**src/rtl/genius_seq_player.sv**
```systemverilog
`default_nettype none
// ============================================================================
// genius_seq_player : plays the stored colour sequence on the LEDs, one step
//                     per ON/OFF tick window, then pulses DONE.
// Revision 1.0
// ============================================================================
module genius_seq_player #(
  parameter int SIZE      = 4,
  parameter int ON_TICKS  = 3,
  parameter int OFF_TICKS = 1
) (
  input  logic            CLKT,
  input  logic            R,
  input  logic            E,
  input  logic            START,
  input  logic [SIZE-1:0] LEVEL,
  input  logic [1:0]      SEQ_DATA,
  output logic [SIZE-1:0] SEQ_ADDR,
  output logic [3:0]      LEDS,
  output logic            BUSY,
  output logic            DONE
);

  typedef enum logic [2:0] {
    S_IDLE = 3'd0,
    S_LOAD = 3'd1,
    S_SHOW = 3'd2,
    S_GAP  = 3'd3,
    S_FIN  = 3'd4
  } state_t;

  localparam logic [3:0]      C_ON_LAST  = 4'(ON_TICKS - 1);
  localparam logic [3:0]      C_OFF_LAST = 4'(OFF_TICKS - 1);
  localparam logic [SIZE-1:0] C_ADDR_ONE = {{(SIZE-1){1'b0}}, 1'b1};

  state_t          state_q, state_d;
  logic [SIZE-1:0] addr_q, addr_d;
  logic [SIZE-1:0] level_q, level_d;
  logic [1:0]      colour_q, colour_d;
  logic [3:0]      tick_q, tick_d;
  logic [3:0]      leds_q, leds_d;
  logic            busy_q, busy_d;
  logic            done_q, done_d;

  function automatic logic [3:0] decode(input logic [1:0] code);
    decode = 4'b0001 << code;
  endfunction

  always_ff @(posedge CLKT or posedge R) begin
    if (R) begin
      state_q  <= S_IDLE;
      addr_q   <= '0;
      level_q  <= '0;
      colour_q <= 2'd0;
      tick_q   <= 4'd0;
      leds_q   <= 4'd0;
      busy_q   <= 1'b0;
      done_q   <= 1'b0;
    end else begin
      state_q  <= state_d;
      addr_q   <= addr_d;
      level_q  <= level_d;
      colour_q <= colour_d;
      tick_q   <= tick_d;
      leds_q   <= leds_d;
      busy_q   <= busy_d;
      done_q   <= done_d;
    end
  end

  // Outputs are computed one cycle ahead so every port comes straight from a flop.
  always_comb begin
    state_d  = state_q;
    addr_d   = addr_q;
    level_d  = level_q;
    colour_d = colour_q;
    tick_d   = tick_q;
    leds_d   = leds_q;
    busy_d   = busy_q;
    done_d   = 1'b0;
    unique case (state_q)
      S_IDLE: begin
        if (START) begin
          state_d = S_LOAD;
          level_d = LEVEL;
          addr_d  = '0;
          busy_d  = 1'b1;
        end
      end
      S_LOAD: begin
        colour_d = SEQ_DATA;
        tick_d   = 4'd0;
        leds_d   = decode(SEQ_DATA);
        state_d  = S_SHOW;
      end
      S_SHOW: begin
        leds_d = decode(colour_q);
        if (E) begin
          if (tick_q == C_ON_LAST) begin
            tick_d  = 4'd0;
            leds_d  = 4'd0;
            state_d = S_GAP;
          end else begin
            tick_d = tick_q + 4'd1;
          end
        end
      end
      S_GAP: begin
        if (E) begin
          if (tick_q == C_OFF_LAST) begin
            tick_d = 4'd0;
            if (addr_q == level_q) begin
              state_d = S_FIN;
              done_d  = 1'b1;
              busy_d  = 1'b0;
            end else begin
              addr_d  = addr_q + C_ADDR_ONE;
              state_d = S_LOAD;
            end
          end else begin
            tick_d = tick_q + 4'd1;
          end
        end
      end
      S_FIN: begin
        state_d = S_IDLE;
      end
      default: begin
        state_d = S_IDLE;
      end
    endcase
  end

  assign SEQ_ADDR = addr_q;
  assign LEDS     = leds_q;
  assign BUSY     = busy_q;
  assign DONE     = done_q;

endmodule
`default_nettype wire

```
**config.mk**
```make
export PLATFORM = ihp-sg13g2
export DESIGN_NAME = genius_seq_player
export DESIGN_NICKNAME = d
export VERILOG_FILES = /design/src/rtl/genius_seq_player.sv
export SDC_FILE = /design/constraint.sdc
export NUM_CORES = 1
export LEC_CHECK = 0
export BUFFER_PORTS_ARGS = -buffer_cell sg13g2_buf_2
export CAP_MARGIN = 20
export CORE_ASPECT_RATIO = 1.4
export CORE_MARGIN = 22
export CORE_UTILIZATION = 45
export DETAILED_ROUTE_END_ITERATION = 16
export PLACE_DENSITY_LB_ADDON = 0.12
export SLEW_MARGIN = 20
export SYNTH_ARGS = -nofsm -noshare
export SYNTH_HDL_FRONTEND = slang
export SYNTH_SLANG_ARGS = --single-unit
export TNS_END_PERCENT = 20
```
**constraint.sdc**
```tcl
create_clock -name CLKT -period 1.1 [get_ports CLKT]
set_input_delay 0.11 -clock CLKT [delete_from_list [all_inputs] [get_ports CLKT]]
set_output_delay 0.11 -clock CLKT [all_outputs]
set_load 0.005 [all_outputs]
```
==> results.txt, run 1 <==
combined area of all synthesized cells - 2440 um^2
Main synth FF type - dfrbpq_1
final number of hold-violating endpoints - 0
CP bufs+invs - 0
remaining global-route overflow - 0
kind of start point of the critical path - register
clock sink total - 23
I/O Buffers - 19
status - finished, final reports clean
Netlist cell types - 28
number of buffers between clock root and the deepest sink - 2
top-count cell post-synth - dfrbpq_1
residual DRC count - 0
Power per Cell Area - 1310 nW/um^2
Synthesis Warnings - 1
effective utilization at floorplan - 0.475
placeable core area - 5150 um^2
largest cells by area after synthesis - dfrbpq_1 (46%), o21ai_1 (6.3%), buf_8 (3.9%)
number of failing setup endpoints in the final timing report - 0
H-tree lvl count - 2
share of cells above drive strength 1 - 0.169
number of pins with negative max-slew slack in the final report - 0
Ant. Diodes - 0
root buffer cell - buf_4
antenna violations before repair - 0
min cycle time layout - 1.03 ns
non-filler cells in the finished layout - 183
most used standard cells in the synthesized netlist - dfrbpq_1 (23), o21ai_1 (17), inv_1 (12), nand2_1 (11), nor2b_1 (7)
die footprint - 13900 um^2
leakage power summed over all cells - 164 nW
count of antenna-violating nets left after detailed routing - 0
RSZ-0062 raised after global routing - no
Rel. slew slack - 0.893
max-cap violation count - 0
final wirelength - 4510 um
fill count - 303
routed vias/inst - 6.57
number of buffers created by CTS - 5
library cell occupying the most area in the post-synthesis netlist - dfrbpq_1
worst vdd ir - 14800 uV
post-synthesis cell count - 146
first-pass GRT wire length - 7160 um
Crit path required time - 1.17 ns
CP top delay family - simple AND/OR/NAND/NOR gates
CTS tree - built
standard cell with the maximum stage delay on the critical path - nor4_2
routed vias - 1203
series of cell instances along the critical path - nor4_2, and4_1, a21o_1, nand3_1
Iteration-0 DRC Markers - 64
clk_skew - 0.00681 ns
pins over their fanout limit - 0
pin count of the biggest net entering global routing - 9
critical path endpoint category - register
CTS clk-pin slew, worst paths - 0.05 ns
Peak Freq - 975 MHz
CP Data Arrival Time - 1.10 ns
pre-CTS setup slack - 0.0487 ns
number of top-level pins - 20
hpwl dp - 3600 um
mean post-synth cell area - 16.7 um^2
final setup margin - 0.0743 ns
peak fanout along the critical path - 6
sequential cell area fraction in the yosys report - 0.461
Site Rows - 22
horizontal extent of the die - 106 um
class of the most critical hold timing path - in -> reg
clock insertion delay at the later pin of the skew report - 0.19 ns
net count reported at finish - 194
area share of the largest cell type after synthesis - 0.461
well-tap cell count - 0
number of hold buffers added after cts - 0
flip-flop and latch count after synthesis - 23
wire length per cell - 24.6 um
area growth from synthesis to layout - 10.7%
placer's final routability congestion estimate - 0.473
slowest cell delay on critical path - 0.25 ns
total negative slack - 0 ns
number of global-route vias before repair - 1134
placed instance count - 177
Worst Tran Pin Value - 0.268 ns
die height - 131 um
global-route total usage across every layer - 0.0468
router iterations before antenna repair - 4
number of nets produced by synthesis - 156
classification of the worst setup path - reg -> reg
post-route total power - 3.54 mW
final critical-path share of the clock period - 0.932
-- logic make-up after synthesis --
group / share of synthesized area
and+or+nand+nor: 0.250
AOI/OAI and AO/OA: 0.141
DFF: 0.461
buffers and inverters: 0.0809
xor gates and xnor gates: 0.0297
muxes: 0.0371
-- state kept, by name, indices dropped and copies added (netlist names) --
name      cells
state_q       3
SEQ_ADDR      4
DONE          1
LEDS          4
level_q       4
colour_q      2
tick_q        4
BUSY          1
-- cell usage in the layout (no fill, tap or decap), types with 3 or more instances in the layout --
| master | instances |
|---|---|
| dfrbpq_1 | 23 |
| and4_1 | 6 |
| buf_1 | 16 |
| xnor2_1 | 4 |
| nand2_1 | 11 |
| nand2b_1 | 4 |
| nor2_1 | 4 |
| nor2b_1 | 7 |
| nand3b_1 | 3 |
| a221oi_1 | 3 |
| buf_4 | 5 |
| nor4_1 | 6 |
| nor3_1 | 3 |
| mux2_1 | 5 |
| a21oi_1 | 6 |
| o21ai_1 | 17 |
| a22oi_1 | 5 |
| and2_1 | 4 |
| a21o_1 | 3 |
| buf_2 | 22 |
| inv_1 | 13 |
| nand3_1 | 5 |
-- tightest hold or removal path, delay by kind of cell --
| kind | cells | cell delay [ns] |
|---|---|---|
| AO/OA/AOI/OAI | 1 | 0.04 |
| buffers and inverters | 1 | 0.08 |
| AND/OR/NAND/NOR | 1 | 0.04 |
-- routing by layer --
| layer | part of all wire | track usage | wire length (um) | up-vias |
|---|---|---|---|---|
| Metal3 | 0.40 | 0.0669 | 1820 | 27 |
| Metal1 | - | - | - | 616 |
| Metal5 | 0 | 0 | 0 | - |
| Metal2 | 0.57 | 0.127 | 2560 | 560 |
| Metal4 | 0.027 | 0 | 123 | 0 |
-- report_power, final --
group / total (mW) / switching, mW / internal (mW)
Clock: 0.349 / 0.179 / 0.170
Sequential: 1.85 / 0.222 / 1.62
Combinational: 1.34 / 0.712 / 0.628
-- through the flow --
step                      cell area [um^2]  utilization  hold slack, ns
after CTS                             2700        0.525           0.106
after global placement                2630        0.510           0.272
final                                 2710        0.525           0.111
after global routing                  2710        0.525           0.105
after floorplan                       2440            -           0.206
after detailed placement              2630        0.510           0.277
-- repair_timing --
item / 4_1_cts / 5_1_grt
gates resized for setup: 0 / 1
endpoints found under the setup margin: 0 / 5
setup buffers: 0 / 0
endpoints found under the hold margin: 0 / 0
-- final timing paths --
| check | from | to | slack [ns] | depth (start not counted) |
|---|---|---|---|---|
| max | tick_q[3] | SEQ_ADDR[3] | 0.07 | 4 |
| min | SEQ_DATA[0] | colour_q[0] | 0.11 | 3 |
| max reg2reg | tick_q[3] | SEQ_ADDR[3] | 0.07 | 4 |
| min reg2reg | LEDS[2] | LEDS[2] | 0.29 | 2 |
| max in group asynchronous | R | tick_q[3] | 0.67 | 3 |
| min in group asynchronous | R | level_q[0] | 0.22 | 2 |
-- final cells by class --
cell class                      count  area (um^2)  share of cell area
Clock inverter                      1         5.44             0.00201
Multi-Input combinational cell    104         1120               0.414
Sequential cell                    23         1130               0.416
Timing Repair Buffer               38          316               0.117
Clock buffer                        5         72.6              0.0268
Inverter                           12         65.3              0.0241
No activity file was read; power rests on OpenSTA's default activity.
==> inputs of run 2 (changes only) <==
--- a/config.mk
+++ b/config.mk
@@ -10,6 +10,7 @@
 export CORE_ASPECT_RATIO = 1.4
 export CORE_MARGIN = 22
 export CORE_UTILIZATION = 45
+export CTS_CLUSTER_SIZE = 8
 export DETAILED_ROUTE_END_ITERATION = 16
 export PLACE_DENSITY_LB_ADDON = 0.12
 export SLEW_MARGIN = 20
==> constraint.sdc (replaced) <==
create_clock -name CLKT -period 1.1 [get_ports CLKT]
set_input_delay 0.11 -clock CLKT [delete_from_list [all_inputs] [get_ports CLKT]]
set_output_delay 0.11 -clock CLKT [all_outputs]
set_load 0.1 [all_outputs]
==> run 2 against run 1 <==
  * Cell count rose by 1.1%
  * First-iteration DRC count rose by 28%
  * Sequential share of layout area fell by 0.13 points
  * Largest cell class unchanged
  * Power rose by 15%
  * Fmax fell by 1.3%
  * Clock-buffer cell count rose by 2
  * Final area rose by 1.3%
==> results.txt, run 2 (synthesis results as in run 1) <==
series of cell instances along the critical path - or4_1, nor3_2, and4_1, a21o_1
number of global-route vias before repair - 1184 (+4.4%)
most frequent standard cell in the layout excluding fill and tap cells - buf_2
H-tree lvl count - 2 (unchanged)
well-tap cell count - 0 (unchanged)
total Metal3 wirelength after detailed routing - 1860 um (+2.2%)
worst vdd ir - 7490 uV (-49%)
clock sink total - 23 (unchanged)
min cycle time layout - 1.04 ns (+0.0134 ns)
I/O Buffers - 19 (unchanged)
router iterations before antenna repair - 4 (unchanged)
count of antenna-violating nets left after detailed routing - 0 (unchanged)
number of hold buffers added after cts - 0 (unchanged)
final number of hold-violating endpoints - 0 (unchanged)
pins over their fanout limit - 0 (unchanged)
routed vias - 1196 (-0.58%)
Crit path required time - 1.18 ns (about the same)
Register-to-Register Path Depth - 4 (unchanged)
CP Data Arrival Time - 1.12 ns (+0.02 ns)
placer's final routability congestion estimate - 0.503 (+6.3%)
critical path endpoint category - register
Worst Tran Pin Value - 0.270 ns (+0.00156 ns)
final critical-path share of the clock period - 0.945 (+0.0122)
remaining global-route overflow - 0 (unchanged)
Site Rows - 22 (unchanged)
share of cells above drive strength 1 - 0.211 (+0.0414)
non-filler cells in the finished layout - 185 (+1.1%)
Rel. slew slack - 0.892 (about the same)
net count reported at finish - 194 (unchanged)
wire length per cell - 25.6 um (+4.0%)
Reg2Reg Setup Slack - 0.06 ns (about the same)
peak fanout along the critical path - 8 (+2)
area growth from synthesis to layout - 12.1%
classification of the worst setup path - reg -> reg
Ant. Diodes - 0 (unchanged)
CTS clk-pin slew, worst paths - 0.05 ns (about the same)
placeable core area - 5150 um^2 (unchanged)
most frequent cells in the layout - buf_2 (22), buf_1 (18), dfrbpq_1 (17), o21ai_1 (17), inv_1 (12)
die height - 131 um (unchanged)
Iteration-0 DRC Markers - 82 (+28%)
pre-CTS setup slack - 0.0576 ns (+0.00896 ns)
CTS tree - built
horizontal extent of the die - 106 um (unchanged)
routed vias/inst - 6.46 (-1.7%)
max-cap violation count - 0 (unchanged)
placed instance count - 176 (-0.56%)
final wirelength - 4740 um (+5.1%)
effective utilization at floorplan - 0.475 (unchanged)
kind of start point of the critical path - register
Peak Freq - 962 MHz (-1.3%)
RSZ-0062 raised after global routing - yes
clock insertion delay at the later pin of the skew report - 0.19 ns (about the same)
status - finished, final reports clean
class of the most critical hold timing path - in -> reg
number of top-level pins - 20 (unchanged)
leakage power summed over all cells - 161 nW (-1.2%)
number of buffers created by CTS - 5 (unchanged)
standard cell with the maximum stage delay on the critical path - or4_1
Power per Cell Area - 1490 nW/um^2 (+14%)
number of failing setup endpoints in the final timing report - 0 (unchanged)
antenna violations before repair - 0 (unchanged)
first-pass GRT wire length - 7790 um (+8.7%)
number of pins with negative max-slew slack in the final report - 0 (unchanged)
number of buffers between clock root and the deepest sink - 2 (unchanged)
slowest cell delay on critical path - 0.30 ns (+0.05 ns)
global-route total usage across every layer - 0.0514 (+0.00459)
pin count of the biggest net entering global routing - 9 (unchanged)
die footprint - 13900 um^2 (unchanged)
final setup margin - 0.0609 ns (-0.0134 ns)
clk_skew - 0.00602 ns (-0.000797 ns)
end-of-flow core utilization - 0.532 (+0.00670)
total negative slack - 0 ns (unchanged)
wl on Metal2 - 2760 um (+7.5%)
hpwl dp - 3650 um (+1.3%)
residual DRC count - 0 (unchanged)
WHS Path Cells - 2 (-1)
root buffer cell - buf_4
DR WL Metal4 - 121 um (-1.6%)
run 2: changes by cell type in the layout (fill, tap and decap cells not counted):
cell | before | now
nor3_1 | 3 | 2
dfrbpq_2 | 0 | 6
buf_1 | 16 | 18
inv_2 | 0 | 1
dfrbpq_1 | 23 | 17
nor3_2 | 2 | 3
inv_1 | 13 | 12
run 2: through the flow:
stage,hold WS [ns],power (mW),area (um^2)
floorplan,0.206,3.34,2450
global placement,0.271,3.61,2620
detailed placement,0.281,3.64,2620
CTS,0.105,4.04,2720
global route,0.103,4.33,2740
finish,0.110,4.08,2740
run 2: area by class of cell:
| cell class | count | area (um^2) |
|---|---|---|
| Sequential cell | 23 | 1140 |
| Timing Repair Buffer | 38 | 316 |
| Inverter | 12 | 67.1 |
| Clock inverter | 1 | 5.44 |
| Multi-Input combinational cell | 104 | 1130 |
| Fill cell | 305 | 2410 |
| Clock buffer | 7 | 87.1 |
run 2: repair_timing:
| item | CTS | global route |
|---|---|---|
| resized for setup | 0 | 5 |
| setup buffers | 0 | 1 |
| endpoints found under the setup margin | 0 | 9 |
run 2: routing by layer:
metal | up-vias | global-route usage | part of all wire
Metal1 | 618 | - | -
Metal2 | 538 | 0.141 | 0.58
Metal3 | 40 | 0.0717 | 0.39
Metal4 | 0 | 0 | 0.026
Metal5 | - | 0 | 0
run 2: final timing paths:
path                            from     endpoint
max in group asynchronous          R      LEDS[0]
min                         LEVEL[0]   level_q[0]
min reg2reg                  LEDS[2]      LEDS[2]
max reg2reg                tick_q[2]  SEQ_ADDR[1]
min in group asynchronous          R   state_q[2]
max                        tick_q[2]  SEQ_ADDR[1]
run 2: worst max-delay path: cells and delay by family, from the launching register on:
family	cells	cell delay [ns]
compound gates	1	0.07
flops	1	0.25
simple gates	3	0.60
run 2: report_power, final:
group / switching, mW / internal (mW)
clock network: 0.202 / 0.191
logic: 1.17 / 0.650
registers: 0.218 / 1.64
total: 1.59 / 2.48
==> inputs of run 3 (changes only) <==
==> constraint.sdc (replaced) <==
create_clock -name CLKT -period 0.9 [get_ports CLKT]
set_input_delay 0.09 -clock CLKT [delete_from_list [all_inputs] [get_ports CLKT]]
set_output_delay 0.09 -clock CLKT [all_outputs]
set_load 0.1 [all_outputs]
==> run 3 against run 2 <==
  * The run now ends with negative setup slack unresolved
  * Fmax grew 7.2%
  * Combinational power up 50%
  * Wire length increased by 3.4%
  * Flip-flop and latch count is the same
  * Highest routed layer unchanged
==> results.txt, run 3 (synthesis results as in run 1) <==
global-route total usage across every layer - 0.0510 (-0.000376)
final critical-path share of the clock period - 1.08 (+0.133)
kind of start point of the critical path - register
min cycle time layout - 0.970 ns (-0.0695 ns)
number of top-level pins - 20 (unchanged)
end-of-flow core utilization - 0.592 (+0.0599)
CTS tree - built
Power per Cell Area - 1770 nW/um^2 (+19%)
Peak Freq - 1030 MHz (+7.2%)
number of failing setup endpoints in the final timing report - 12 (+12)
launching instance or port of the critical path - tick_q[2]
remaining global-route overflow - 0 (unchanged)
worst flop-to-flop path startpoint - tick_q[2]
number of pins with negative max-slew slack in the final report - 0 (unchanged)
clk_skew - 0.00524 ns (-0.000778 ns)
wl on Metal2 - 2930 um (+6.4%)
DR WL Metal4 - 174 um (+44%)
class of the most critical hold timing path - in -> reg
Worst Tran Pin Value - 0.260 ns (-0.00988 ns)
share of cells above drive strength 1 - 0.286 (+0.0749)
placeable core area - 5150 um^2 (unchanged)
die footprint - 13900 um^2 (unchanged)
routed vias - 1315 (+9.9%)
final number of hold-violating endpoints - 0 (unchanged)
non-filler cells in the finished layout - 210 (+14%)
Rel. slew slack - 0.896 (+0.00394)
clock insertion delay at the later pin of the skew report - 0.20 ns (about the same)
CP bufs+invs - 2 (+2)
cell-internal power - 3.34 mW (+35%)
worst vdd ir - 8560 uV (+14%)
RSZ-0062 raised after global routing - yes
horizontal extent of the die - 106 um (unchanged)
well-tap cell count - 0 (unchanged)
final wirelength - 4900 um (+3.4%)
area growth from synthesis to layout - 24.7%
final setup margin - -0.0696 ns (-0.130 ns)
classification of the worst setup path - reg -> reg
placed instance count - 197 (+12%)
routed vias/inst - 6.26 (-3.1%)
proportion of power drawn by combinational gates - 0.505 (+0.058)
Site Rows - 22 (unchanged)
violations in the final reports - negative setup slack
max-cap violation count - 0 (unchanged)
series of cell instances along the critical path - buf_2, nor3_2, nand3_1, buf_2, a22oi_1, o21ai_1
pin count of the biggest net entering global routing - 9 (unchanged)
critical path endpoint category - register
hold path startpoint - SEQ_DATA[0]
Iteration-0 DRC Markers - 76 (-7.3%)
H-tree lvl count - 2 (unchanged)
most frequent cells in the layout - buf_1 (29), buf_2 (29), o21ai_1 (17)
share of total power consumed by net switching - 0.382 (-0.00876)
switching power - 2.07 mW (+30%)
number of global-route vias before repair - 1241 (+4.8%)
antenna violations before repair - 0 (unchanged)
clock sink total - 23 (unchanged)
first-pass GRT wire length - 7610 um (-2.3%)
Crit path required time - 0.98 ns (-0.20 ns)
die height - 131 um (unchanged)
slowest cell delay on critical path - 0.20 ns (-0.10 ns)
cell type with the highest occurrence count on the critical path - buf_2
Min Hold Slack - 0.0872 ns (-0.0232 ns)
post-route total power - 5.41 mW (+33%)
standard cell with the maximum stage delay on the critical path - dfrbpq_2
peak fanout along the critical path - 3 (-5)
number of hold buffers added after cts - 0 (unchanged)
residual DRC count - 0 (unchanged)
CTS clk-pin slew, worst paths - 0.05 ns (about the same)
pins over their fanout limit - 0 (unchanged)
status - complete, but fails checks
Ant. Diodes - 0 (unchanged)
total Metal3 wirelength after detailed routing - 1790 um (-3.8%)
CP Data Arrival Time - 1.05 ns (-0.07 ns)
fill count - 283 (-7.2%)
wire length per cell - 23.3 um (-8.9%)
Flop pwr share - 0.410 (-0.046)
router iterations before antenna repair - 4 (unchanged)
number of buffers between clock root and the deepest sink - 2 (unchanged)
net count reported at finish - 219 (+13%)
clock power share - 0.085 (-0.011)
CP top delay family - simple AND/OR/NAND/NOR gates
total negative slack - -0.392 ns (-0.392 ns)
leakage power summed over all cells - 148 nW (-8.2%)
I/O Buffers - 19 (unchanged)
root buffer cell - buf_4
number of buffers created by CTS - 5 (unchanged)
placer's final routability congestion estimate - 0.477 (-5.2%)
count of antenna-violating nets left after detailed routing - 0 (unchanged)
effective utilization at floorplan - 0.475 (unchanged)
hpwl dp - 3730 um (+2.2%)
run 3: stage by stage:
stage,worst slack (ns),cell area [um^2]
finish,-0.0696,3050
global route,-0.120,3050
CTS,-0.0472,3000
detailed placement,-0.0715,2830
global placement,-0.0289,2830
floorplan,-0.165,2460
run 3: routing by layer:
metal | GRT usage | part of all wire
Metal5 | 0 | 0
Metal4 | 0 | 0.036
Metal2 | 0.145 | 0.60
Metal3 | 0.0674 | 0.37
run 3: final timing paths:
path	depth (start not counted)	to	slack, ns
min	3	colour_q[0]	0.09
min reg2reg	2	LEDS[3]	0.29
max in group asynchronous	3	state_q[0]	0.45
max reg2reg	6	LEDS[2]	-0.07
min in group asynchronous	2	tick_q[3]	0.12
max	6	LEDS[2]	-0.07
run 3: power by group through the flow:
stage | clock [mW] | sequential (mW) | combinational [mW]
6_report | 0.462 | 2.22 | 2.73
5_1_grt | 0.514 | 2.25 | 2.93
4_1_cts | 0.480 | 2.20 | 2.61
3_5_place_dp | 0 | 2.21 | 2.48
3_3_place_gp | 0 | 2.19 | 2.47
2_1_floorplan | 0 | 2.75 | 1.34
run 3: repair_timing:
item	in CTS	in global routing
setup buffers	4	1
setup endpoints to repair	21	23
pin swaps	3	10
gates resized for setup	10	11
run 3: layout make-up:
type | instances | area [um^2] | area share
inverters | 12 | 67.1 | 0.0220
repair buffers | 63 | 588 | 0.193
clock inverters | 1 | 5.44 | 0.00179
multi-input cells | 104 | 1160 | 0.380
flip-flops and latches | 23 | 1140 | 0.375
clock buffers | 7 | 87.1 | 0.0286
run 3: worst register-to-register path: stages (launching register included):
cell and delay [ns]:
dfrbpq_2 0.20, buf_2 0.08, nor3_2 0.11, nand3_1 0.17
buf_2 0.13, a22oi_1 0.07, o21ai_1 0.08
